===== src/rtl/pc_pkg.sv =====
// Shared encodings for the piRISC program-counter sequencer: pc_select codes and FSM states.
package pc_pkg;

    typedef enum logic [2:0] {
        PC_SEQ    = 3'b000,
        PC_BRANCH = 3'b001,
        PC_JAL    = 3'b010,
        PC_JALR   = 3'b011,
        PC_RET    = 3'b100
    } pc_sel_e;

    typedef enum logic [1:0] {
        ST_IDLE  = 2'b00,
        ST_FETCH = 2'b01,
        ST_EXEC  = 2'b10
    } pc_state_e;

endpackage


===== src/rtl/pc_target_calc.sv =====
// Next-PC target mux/adder and alignment flag. RET uses the saved epc only when PC_TRAP_EN is
// defined; otherwise it falls back to sequential flow.
module pc_target_calc
    import pc_pkg::*;
#(
    parameter int unsigned DWIDTH = 32,
    parameter int unsigned INC    = 4
) (
    input  logic [DWIDTH-1:0] pc_i,
    input  logic [2:0]        pc_select_i,
    input  logic              comparator_i,
    input  logic [DWIDTH-1:0] immgen_i,
    input  logic [DWIDTH-1:0] alu_i,
    input  logic [DWIDTH-1:0] epc_i,
    output logic [DWIDTH-1:0] target_o,
    output logic              misalign_o
);

    logic [DWIDTH-1:0] seq_target;
    logic [DWIDTH-1:0] rel_target;

    assign seq_target = pc_i + DWIDTH'(INC);
    assign rel_target = pc_i + immgen_i;

    always_comb begin
        target_o = seq_target;
        case (pc_select_i)
            PC_BRANCH: target_o = comparator_i ? rel_target : seq_target;
            PC_JAL:    target_o = rel_target;
            PC_JALR:   target_o = {alu_i[DWIDTH-1:1], 1'b0};
`ifdef PC_TRAP_EN
            PC_RET:    target_o = epc_i;
`endif
            default:   target_o = seq_target;
        endcase
    end

`ifndef PC_TRAP_EN
    logic unused_epc;
    assign unused_epc = ^epc_i;
`endif

    // Checked after JALR bit0 clearing, so only bit 1 can trip on JALR.
    assign misalign_o = |target_o[1:0];

endmodule


===== src/rtl/pc_sequencer.sv =====
// Fetch-handshaked PC sequencer (IDLE -> FETCH <-> EXEC). Define PC_TRAP_EN to enable the trap
// input, epc register, RET flow and misalign-to-trap redirect.
module pc_sequencer
    import pc_pkg::*;
#(
    parameter int unsigned       DWIDTH       = 32,
    parameter logic [DWIDTH-1:0] RESET_VECTOR = '0,
    parameter int unsigned       INC          = 4
) (
    input  logic              clk,
    input  logic              reset,
    input  logic              pc_en,
    input  logic [2:0]        pc_select,
    input  logic              comparator,
    input  logic [DWIDTH-1:0] immgen_in,
    input  logic [DWIDTH-1:0] alu_in,
    input  logic              trap,
    input  logic [DWIDTH-1:0] trap_vector,
    input  logic              fetch_ready,
    output logic              fetch_valid,
    output logic [DWIDTH-1:0] pc_value,
    output logic [DWIDTH-1:0] link_value,
    output logic [DWIDTH-1:0] epc_value,
    output logic              misalign
);

    pc_state_e         state_q, state_d;
    logic [DWIDTH-1:0] pc_q, pc_d;
    logic              misalign_q, misalign_d;
    logic [DWIDTH-1:0] epc_cur;
    logic [DWIDTH-1:0] tgt;
    logic              tgt_misalign;

`ifdef PC_TRAP_EN
    logic [DWIDTH-1:0] epc_q, epc_d;
    assign epc_cur = epc_q;
`else
    logic unused_trap;
    assign unused_trap = trap ^ (^trap_vector);
    assign epc_cur     = '0;
`endif

    pc_target_calc #(
        .DWIDTH(DWIDTH),
        .INC   (INC)
    ) u_target_calc (
        .pc_i        (pc_q),
        .pc_select_i (pc_select),
        .comparator_i(comparator),
        .immgen_i    (immgen_in),
        .alu_i       (alu_in),
        .epc_i       (epc_cur),
        .target_o    (tgt),
        .misalign_o  (tgt_misalign)
    );

    always_comb begin
        state_d    = state_q;
        pc_d       = pc_q;
        misalign_d = 1'b0;
`ifdef PC_TRAP_EN
        epc_d      = epc_q;
`endif
        case (state_q)
            ST_IDLE: state_d = ST_FETCH;
            ST_FETCH: begin
`ifdef PC_TRAP_EN
                if (trap) begin
                    epc_d   = pc_q;
                    pc_d    = trap_vector;
                    state_d = ST_FETCH;
                end else
`endif
                if (fetch_ready) begin
                    state_d = ST_EXEC;
                end
            end
            ST_EXEC: begin
`ifdef PC_TRAP_EN
                if (trap) begin
                    epc_d   = pc_q;
                    pc_d    = trap_vector;
                    state_d = ST_FETCH;
                end else
`endif
                if (pc_en) begin
                    if (tgt_misalign) begin
                        misalign_d = 1'b1;
`ifdef PC_TRAP_EN
                        epc_d      = pc_q;
                        pc_d       = trap_vector;
                        state_d    = ST_FETCH;
`endif
                    end else begin
                        pc_d    = tgt;
                        state_d = ST_FETCH;
                    end
                end
            end
            default: state_d = ST_IDLE;
        endcase
    end

    always_ff @(posedge clk) begin
        if (reset) begin
            state_q    <= ST_IDLE;
            pc_q       <= RESET_VECTOR;
            misalign_q <= 1'b0;
        end else begin
            state_q    <= state_d;
            pc_q       <= pc_d;
            misalign_q <= misalign_d;
        end
    end

`ifdef PC_TRAP_EN
    always_ff @(posedge clk) begin
        if (reset) begin
            epc_q <= '0;
        end else begin
            epc_q <= epc_d;
        end
    end
`endif

    assign fetch_valid = (state_q == ST_FETCH);
    assign pc_value    = pc_q;
    assign link_value  = pc_q + DWIDTH'(INC);
    assign epc_value   = epc_cur;
    assign misalign    = misalign_q;

endmodule


===== config.mk =====
export PLATFORM = asap7
export DESIGN_NAME = pc_sequencer
export DESIGN_NICKNAME = d
export VERILOG_FILES = /design/src/rtl/pc_pkg.sv /design/src/rtl/pc_target_calc.sv /design/src/rtl/pc_sequencer.sv
export SDC_FILE = /design/constraint.sdc
export NUM_CORES = 1
export LEC_CHECK = 0
export BUFFER_PORTS_ARGS = -buffer_cell BUFx2_ASAP7_75t_R
export CAP_MARGIN = 10
export CORE_UTILIZATION = 45
export CORNER = WC
export CTS_CLUSTER_SIZE = 25
export DETAILED_ROUTE_END_ITERATION = 12
export GPL_TIMING_DRIVEN = 0
export PLACE_DENSITY = 0.74
export SLEW_MARGIN = 20
export SYNTH_ARGS = -nofsm -noshare
export SYNTH_HDL_FRONTEND = slang
export SYNTH_SLANG_ARGS = --single-unit
export TNS_END_PERCENT = 1

===== constraint.sdc =====
# times in ps, capacitances in fF
create_clock -name clk -period 1540 [get_ports clk]
set_input_delay 77 -clock clk [delete_from_list [all_inputs] [get_ports clk]]
set_output_delay 77 -clock clk [all_outputs]
set_load 1 [all_outputs]

==> impl_metrics.ini, run 1 <==
[clock_tree]
cts.path.max_buffers = 2
ctsHoldBuffers = 0
cts_tree = done
htree_num_levels = 2
cts_made_buffers = 5
postCtsSetupBuffers = 0
cts.sinks = 35
cts_resized = 0
cts-root-buf = BUFx4
path_clk_slew_ps = 35
clkLatencyLatePin_ps = 86

[floorplanning]
die_y_um = 14.5
start_util = 0.462
die_w_um = 14.5
io-pin-count = 203
fp-row-count = 45
dieArea_um2 = 209
core_area_um2 = 151

[logic_synthesis]
synthCells = 617
synthesis.area_um2 = 69.8
yosysMostFrequentCell = BUFx2
synth_cell_types = 35
ys_warn_count = 1
synth_ff_type = DFFHQNx1
synth_area_leaders = DFFHQNx1 15%, XNOR2x2 13%, BUFx2 7.6%
netlist.area_leader.share = 0.146
ys_ff_latch = 35
synth_top_area_cell = DFFHQNx1
ys_top_cells_by_count = 73 x BUFx2, 60 x INVx1, 56 x XNOR2x2, 54 x AND2x2, 52 x AO21x1
postSynthAreaPerCell_um2 = 0.113
ys_async_sr_fraction = 0
ys_seq_area_frac = 0.146

[setup_path]
worstSetupPathType = flip-flop to primary output
worstPathMaxFanout = 8
crit_path_end_kind = primary output
critPathArrivalTime_ps = 809
start_kind = flip-flop
required_ps = 1463

[global_route]
grt_pass1_wl_mm = 3.00
grt_overflow = 0
first_global_vias = 6156
grt_max_degree = 11
grt_use_total = 0.113

[finish]
final_util = 0.559
n_fill_cell = 858
layout.cells.non_filler = 881
drive_gt1_frac = 0.576
antenna_cells = 0
area_growth_pct = 21.0
nNetsFinal = 896

[sta]
fin_skew_ps = 4.60
hold_viol = 0
worst_pin_slew_ps = 134
setup_tns_ps = 0
fin_ws_ps = 654
setup_violations = 0
rsz0062_at_grt = no
fin_crit_sh = 0.575
drv_slew = 0
max_freq_ghz = 1.13
slew_headroom = 0.581
min_period_ps = 886

[drt]
first_iter_violations = 162
via_per_inst = 7.31
drtPass1Iterations = 4
drc = 0
num_vias = 6443
wl_per_cell_um = 2.23
final_antenna_net_count = 0
wirelength_mm = 1.97

[placed_design]
hpwl_mm = 1.59
dp_slack_ps = 755
port-buffer-count = 135
post-place-cells = 873
place_congestion = 0.592

[flow_run]
maxCapViolCount = 0

[worst_hold_path]
hold_path.class = input pin to flip-flop

[outcome]
status = finished clean

[power_and_ir_drop]
ir_worst_vdd_v = 0.000302
p_leak_nw = 1250
power_density_nw_per_um2 = 750
==> per-layer routing <==
layer	GRT usage	up-vias	routed length, um
M5	0.0434	0	116
M4	0.0406	107	241
M2	0.239	3379	687
M3	0.226	498	922
M1	-	2459	-
M7	0	-	0
M6	0	0	0
==> path summary, 6_finish.rpt <==
kind / from / to / depth (start not counted) / slack [ps]
setup / recovery: pc_value[2]$_SDFFE_PP0P_ / link_value[31] / 10 / 654
hold reg to reg: state_q[0]$_SDFFE_PP0P_ / misalign$_SDFF_PP0_ / 1 / 101
setup reg to reg: pc_value[2]$_SDFFE_PP0P_ / pc_value[31]$_SDFFE_PP0P_ / 11 / 753
hold / removal: reset / pc_value[3]$_SDFFE_PP0P_ / 2 / 23
==> state kept, by name, summed over array words and instances, names as in the netlist <==
signal / flops
pc_value: 32
state_q: 2
misalign: 1
==> cell families (layout without fill, tap and decap cells) <==
group,after synthesis,count (layout),synth area share
compound gates,194,194,0.325
xor+xnor,75,75,0.173
fa+ha+maj,18,18,0.0349
buf+inv,133,276,0.114
flops,35,35,0.146
other cells,1,32,0.000627
simple gates,161,161,0.207
==> metrics by stage <==
stage	hold slack [ps]	instance area [um2]	total power, mW
floorplan	70.0	71.1	0.0417
global placement	99.7	83.6	0.0484
detailed placement	104	83.6	0.0486
CTS	23.3	84.4	0.0631
global route	19.0	84.4	0.0652
finish	23.1	84.4	0.0633
==> area by class of cell <==
type                       count  area (um2)  area share
buffer                        73        5.32      0.0631
inverter                      60        2.62      0.0311
tap                           90        2.62      0.0311
clock buffer                   8       0.816     0.00967
multi-input combinational    448        51.6       0.611
timing repair buffer         135        9.84       0.117
tie                           32        1.40      0.0166
sequential                    35        10.2       0.121
==> power by group <==
part | internal, mW | switching, mW
combinational | 0.0128 | 0.0113
clock | 0.00692 | 0.00842
sequential | 0.0219 | 0.000678
total | 0.0417 | 0.0204
==> worst max-delay path: stages, from the launching register on <==
cell and delay, ps:
DFFHQNx1 83, BUFx2 49, OR5x1 85, OR5x1 114, OR2x2 62, OR3x1 64
OR4x1 81, OR3x1 62, OR2x2 48, XNOR2x1 36, BUFx2 34
==> cells in the final DEF, fill, tap and decap left out, types with 18 or more instances in the layout <==
cell type and instances:
TIELOx1 32, OR2x2 26, INVx1 60, OA211x2 34, OR3x1 24, AND2x2 54, DFFHQNx1 35, AND3x1 22
XNOR2x2 56, AO21x1 52, XOR2x2 18, BUFx2 209, AO221x1 27, OA21x2 26
Power figures use the tool's default switching activity.
==> run 2: changes to the inputs <==
--- a/config.mk
+++ b/config.mk
@@ -5,6 +5,7 @@
 export SDC_FILE = /design/constraint.sdc
 export NUM_CORES = 1
 export LEC_CHECK = 0
+export ABC_AREA = 1
 export BUFFER_PORTS_ARGS = -buffer_cell BUFx2_ASAP7_75t_R
 export CAP_MARGIN = 10
 export CORE_UTILIZATION = 45
@@ -12,7 +13,7 @@
 export CTS_CLUSTER_SIZE = 25
 export DETAILED_ROUTE_END_ITERATION = 12
 export GPL_TIMING_DRIVEN = 0
-export PLACE_DENSITY = 0.74
+export PLACE_DENSITY = 0.71
 export SLEW_MARGIN = 20
 export SYNTH_ARGS = -nofsm -noshare
 export SYNTH_HDL_FRONTEND = slang
==> constraint.sdc (replaced) <==
# times in ps, capacitances in fF
create_clock -name clk -period 852 [get_ports clk]
set_input_delay 42.6 -clock clk [delete_from_list [all_inputs] [get_ports clk]]
set_output_delay 42.6 -clock clk [all_outputs]
set_load 1 [all_outputs]
==> run 2 against run 1 <==
  * First-iteration DRC count down 52%
  * Sequential share of layout area down 2.5 points
  * Sequential power up 78%
  * Synthesized cell count up 39%
  * Combinational power up 120%
  * Worst setup slack worse by 450 ps
  * Wire length up 16%
  * Clock power up 120%
  * Count of clock-buffer cells in the layout down 2
  * Non-clock buffer count up 7
  * Highest routed layer unchanged
  * Critical path type unchanged
  * Global-route usage down 0.71 points
==> impl_metrics.ini, run 2 <==
[setup_path]
start_kind = flip-flop
r2r_end = pc_value[31]$_SDFFE_PP0P_
endpoint = link_value[31]
reg2reg_slack_ps = 305
max_stage_delay_ps = 90
path_delay_family = simple AND/OR/NAND/NOR gates
crit_path_end_kind = primary output
crit_start = pc_value[2]$_SDFFE_PP0P_
critPathArrivalTime_ps = 604
worstPathMaxFanout = 9
critical_path_cell_count = 10
crit_path_frequent_cell = NOR2x2
cp_cell_sequence = BUFx4f > NOR2x2 > AND3x4 > NAND2x2 > NOR2x2 > NAND3x2 > NOR2x1 > AND2x2 > XOR2x2 > BUFx2
worstSetupPathType = flip-flop to primary output
required_ps = 809
critPathSlowestCell = DFFHQNx1
ff2ff_path_depth = 11
path_buf_inv = 2
r2r_start = pc_value[2]$_SDFFE_PP0P_

[drt]
wirelength_mm = 2.28
wirelength_m2_um = 845
via_per_inst = 6.56
dr_wl_m3_mm = 1.11
num_vias = 7557
drtPass1Iterations = 4
drc = 0
dr_wl_m4_um = 198
first_iter_violations = 78
final_antenna_net_count = 0
wl_per_cell_um = 1.98

[logic_synthesis]
ys_async_sr_fraction = 0
ys_ff_latch = 35
ys_seq_area_frac = 0.114
ys_warn_count = 1
synth_area_leaders = AOI21x1 13%, DFFHQNx1 11%, OAI21x1 11%
synth_cell_types = 36
synth_top_area_cell = AOI21x1
yosysMostFrequentCell = INVx1
synth_ff_type = DFFHQNx1
ys_top_cells_by_count = 122 x INVx1, 107 x NAND2x1, 98 x NOR2x1, 97 x AOI21x1, 81 x OAI21x1
netlist.area_leader.share = 0.126
synthesis.area_um2 = 89.7
postSynthAreaPerCell_um2 = 0.104
synthCells = 860

[global_route]
grt_overflow = 0
first_global_vias = 7124
m3_usage = 0.219
grt_max_degree = 13
use_m4 = 0.0230
grt_pass1_wl_mm = 3.49
grt_use_total = 0.106
busiest_layer = M2
grt_use_m2 = 0.232

[power_and_ir_drop]
ir_worst_vdd_v = 0.000703
power_density_nw_per_um2 = 1220
p_leak_nw = 1420

[sta]
max_freq_ghz = 1.55
setup_tns_ps = 0
hold_viol = 0
slew_headroom = 0.424
setup_violations = 0
drv_slew = 0
min_period_ps = 646
rsz0062_at_grt = no
fin_skew_ps = 4.44
hold_ws_ps = 12.3
worst_pin_slew_ps = 184
fin_crit_sh = 0.758

[clock_tree]
path_clk_slew_ps = 38
clkLatencyLatePin_ps = 85
cts_resized = 0
htree_num_levels = 2
cts.sinks = 35
cts_made_buffers = 5
cts.path.max_buffers = 2
cts_tree = done
cts-root-buf = BUFx4

[floorplanning]
die_w_um = 16.1
die_y_um = 16.1
start_util = 0.453
fp-row-count = 52
core_area_um2 = 198
io-pin-count = 203
dieArea_um2 = 260

[finish]
final_util = 0.536
layout_common_cells = 210 x BUFx2, 122 x INVx1, 107 x NAND2x1
final_common_cell = BUFx2
nNetsFinal = 1153
area_growth_pct = 18.2
largest_reg_flops = 32
antenna_cells = 0
drive_gt1_frac = 0.346

[placed_design]
port-buffer-count = 136
place_congestion = 0.625
hpwl_mm = 1.97

[outcome]
status = finished clean

[worst_hold_path]
hold_path.class = input pin to flip-flop

[flow_run]
maxCapViolCount = 0
[run 2: changes by cell type in the layout (fill, tap and decap cells not counted), moves of 13 or more]
cell,change
AND2x2,-15
XOR2x2,+24
MAJx2,-16
AO221x1,-27
OR2x2,-25
OA211x2,-33
AOI21x1,+87
OAI21x1,+69
OR3x1,-17
NAND2x1,+94
INVx1,+62
XNOR2x2,-32
AOI221x1,+13
NOR2x1,+94
[run 2: area by class of cell]
cell class | instances | area, um2
Fill cell | 1209 | 91.8
Inverter | 133 | 5.98
Timing Repair Buffer | 149 | 10.9
Multi-Input combinational cell | 625 | 68.6
Buffer | 66 | 4.91
Sequential cell | 35 | 10.2
Tap cell | 104 | 3.03
Clock buffer | 6 | 0.948
Clock inverter | 2 | 0.146
Tie cell | 32 | 1.40
[run 2: report_power, final]
group	internal (mW)	leakage (nW)	switching, mW
clock network	0.0183	20.3	0.0162
registers	0.0396	89.3	0.000851
logic	0.0225	1310	0.0308
total	0.0804	1420	0.0479
[run 2: worst register-to-register path, stage by stage (launching register included)]
cell and delay (ps):
DFFHQNx1 90, BUFx4f 46, NOR2x2 29, AND3x4 53, NAND2x2 34, NOR2x2 45
NAND3x2 48, NOR2x1 45, AND2x2 47, XOR2x2 53, AOI21x1 17, AOI21x1 21
[run 2: logic make-up (layout without fill, tap and decap cells)]
logic type | count (synthesis) | after routing | share of synthesized area
and+or+nand+nor | 287 | 287 | 0.292
xor gates and xnor gates | 66 | 66 | 0.118
buffers and inverters | 199 | 356 | 0.121
adders and majority gates | 2 | 2 | 0.00374
other | 1 | 32 | 0.000487
AOI/OAI and AO/OA | 270 | 270 | 0.350
DFF | 35 | 35 | 0.114
[run 2: worst min path at each step]
stage	startpoint	to	slack (ps)	cells past startpoint
after floorplan	alu_in[13]	pc_value[13]$_SDFFE_PP0P_	52	2
after detailed placement	alu_in[13]	pc_value[13]$_SDFFE_PP0P_	85	3
after global placement	alu_in[13]	pc_value[13]$_SDFFE_PP0P_	84	3
after global routing	alu_in[3]	pc_value[3]$_SDFFE_PP0P_	10	4
after CTS	alu_in[3]	pc_value[3]$_SDFFE_PP0P_	12	4
final	alu_in[3]	pc_value[3]$_SDFFE_PP0P_	12	4
[run 2: stage by stage]
stage          worst slack [ps]  instance area, um2  power [mW]  instances
2_1_floorplan               355                91.1      0.0830        891
3_3_place_gp                298                 104      0.0956       1131
3_5_place_dp                292                 104      0.0958       1131
4_1_cts                     203                 106       0.130       1152
5_1_grt                     179                 106       0.134       1152
6_report                    206                 106       0.130       1152
[run 2: repair_timing]
action,CTS,global route
endpoints found under the hold margin,13,0
hold buffers,13,0
setup buffers,0,0
[run 2: layer usage]
layer  vias to the layer above  share of wire
M3                         428           0.49
M1                        3071              -
M2                        3936           0.37
M7                           -              0
M4                         122          0.087
M6                           0              0
M5                           0          0.054
==> run 3: changes to the inputs <==
==> constraint.sdc (replaced) <==
# times in ps, capacitances in fF
create_clock -name clk -period 660 [get_ports clk]
set_input_delay 33 -clock clk [delete_from_list [all_inputs] [get_ports clk]]
set_output_delay 33 -clock clk [all_outputs]
set_load 1 [all_outputs]
==> run 3 against run 2 <==
  * Largest power group unchanged
  * Critical path depth did not move
  * Clock skew grew 0.36 ps
  * First-iteration DRC count down 5.1%
  * Highest routed layer unchanged
  * Critical path type unchanged
==> impl_metrics.ini, run 3 (same netlist as run 2, synthesis figures left out) <==
[outcome]
status = finished clean

[placed_design]
port-buffer-count = 136
hpwl_mm = 1.97
dp_slack_ps = 109
place_congestion = 0.625

[floorplanning]
dieArea_um2 = 260
start_util = 0.453
die_y_um = 16.1
io-pin-count = 203
core_area_um2 = 198
die_w_um = 16.1
fp-row-count = 52

[drt]
dr_wl_m3_mm = 1.11
wl_per_cell_um = 1.98
drtPass1Iterations = 4
first_iter_violations = 74
final_antenna_net_count = 0
num_vias = 7589
drc = 0
via_per_inst = 6.59
wirelength_m2_um = 838
dr_wl_m4_um = 209
wirelength_mm = 2.28

[clock_tree]
cts_tree = done
htree_num_levels = 2
cts.sinks = 35
path_clk_slew_ps = 38
cts_made_buffers = 5
cts-root-buf = BUFx4
cts.path.max_buffers = 2
clkLatencyLatePin_ps = 86

[power_and_ir_drop]
p_comb_frac = 0.420
p_leak_nw = 1420
p_int_uw = 104
clkPwrFrac = 0.267
power.share.sequential = 0.313
p_sw_frac = 0.370
ir_worst_vdd_v = 0.000907
switchingPower_uw = 61.9
total_power_uw = 167
power_density_nw_per_um2 = 1570

[sta]
fin_skew_ps = 4.80
fin_crit_sh = 0.949
setup_tns_ps = 0
min_period_ps = 626
setup_violations = 0
slew_headroom = 0.421
max_freq_ghz = 1.60
fin_ws_ps = 33.8
worst_pin_slew_ps = 185
hold_viol = 0
rsz0062_at_grt = no
drv_slew = 0

[setup_path]
ff2ff_path_depth = 11
start_kind = flip-flop
critPathArrivalTime_ps = 593
required_ps = 627
crit_start = pc_value[2]$_SDFFE_PP0P_
crit_path_end_kind = primary output
r2r_start = pc_value[2]$_SDFFE_PP0P_
worstPathMaxFanout = 9
worstSetupPathType = flip-flop to primary output
reg2reg_slack_ps = 124
r2r_end = pc_value[31]$_SDFFE_PP0P_
endpoint = link_value[31]

[finish]
largest_reg_flops = 32
drive_gt1_frac = 0.347
multi_input_area_um2 = 68.6
antenna_cells = 0
layout_common_cells = 210 x BUFx2, 122 x INVx1, 107 x NAND2x1
final_common_cell = BUFx2
nNetsFinal = 1153
area_growth_pct = 18.3
final-seq-area_um2 = 10.2
n_fill_cell = 1208

[global_route]
grt_overflow = 0
first_global_vias = 7124
grt_use_total = 0.106
grt_pass1_wl_mm = 3.49
grt_max_degree = 13

[worst_hold_path]
hold_path.class = input pin to flip-flop

[flow_run]
maxCapViolCount = 0
-- run 3: cell types whose count changed in the layout (fill, tap and decap cells not counted) --
cell / previous run / this run
NOR2x1: 98 / 97
NOR2x2: 2 / 3
-- run 3: through the flow --
stage	utilization	std cells	instance area, um2	hold slack, ps
after floorplan	-	891	91.1	42.5
after global placement	0.526	1131	104	74.9
after detailed placement	0.526	1131	104	75.0
after CTS	0.536	1152	106	2.02
after global routing	0.536	1152	106	0.834
final	0.536	1152	106	2.74
-- run 3: power groups by stage --
| stage | combinational, mW | sequential [mW] | clock (mW) |
|---|---|---|---|
| 2_1_floorplan | 0.0525 | 0.0543 | 0 |
| 3_3_place_gp | 0.0686 | 0.0544 | 0 |
| 3_5_place_dp | 0.0689 | 0.0544 | 0 |
| 4_1_cts | 0.0701 | 0.0523 | 0.0446 |
| 5_1_grt | 0.0736 | 0.0524 | 0.0463 |
| 6_report | 0.0702 | 0.0523 | 0.0446 |
-- run 3: worst min path at each step --
stage                     slack, ps                        end  depth (start not counted)  startpoint
after floorplan                  42  pc_value[13]$_SDFFE_PP0P_                          2  alu_in[13]
after global routing            0.8   pc_value[3]$_SDFFE_PP0P_                          4   alu_in[3]
final                             3   pc_value[3]$_SDFFE_PP0P_                          4   alu_in[3]
after detailed placement         75  pc_value[13]$_SDFFE_PP0P_                          3  alu_in[13]
after global placement           75  pc_value[13]$_SDFFE_PP0P_                          3  alu_in[13]
after CTS                         2   pc_value[3]$_SDFFE_PP0P_                          4   alu_in[3]
-- run 3: worst max-delay path, stage by stage, from the launching register on --
cell      delay, ps
DFFHQNx1         90
BUFx4f           46
NOR2x2           29
AND3x4           53
NAND2x2          32
NOR2x2           44
NAND3x2          48
NOR2x2           34
AND2x2           41
XOR2x2           53
BUFx2            29
-- run 3: what timing repair did --
item | in CTS | in global routing
setup buffers | 0 | 0
endpoints found under the hold margin | 13 | 0
gates resized for setup | 0 | 1
hold buffers | 13 | 0
setup endpoints to repair | 0 | 1
-- run 3: final cells by class --
type	count	share of cell area
buffer	66	0.0463
sequential	35	0.0962
tap	104	0.0286
timing repair buffer	149	0.102
multi-input combinational	625	0.647
inverter	133	0.0563
clock inverter	2	0.00137
clock buffer	6	0.00893
tie	32	0.0132
-- run 3: routing by layer --
metal  global-route usage  share of wire
M6                      0              0
M2                  0.232           0.37
M7                      0              0
M3                  0.219           0.49
M4                 0.0230          0.092
M5                 0.0368          0.056
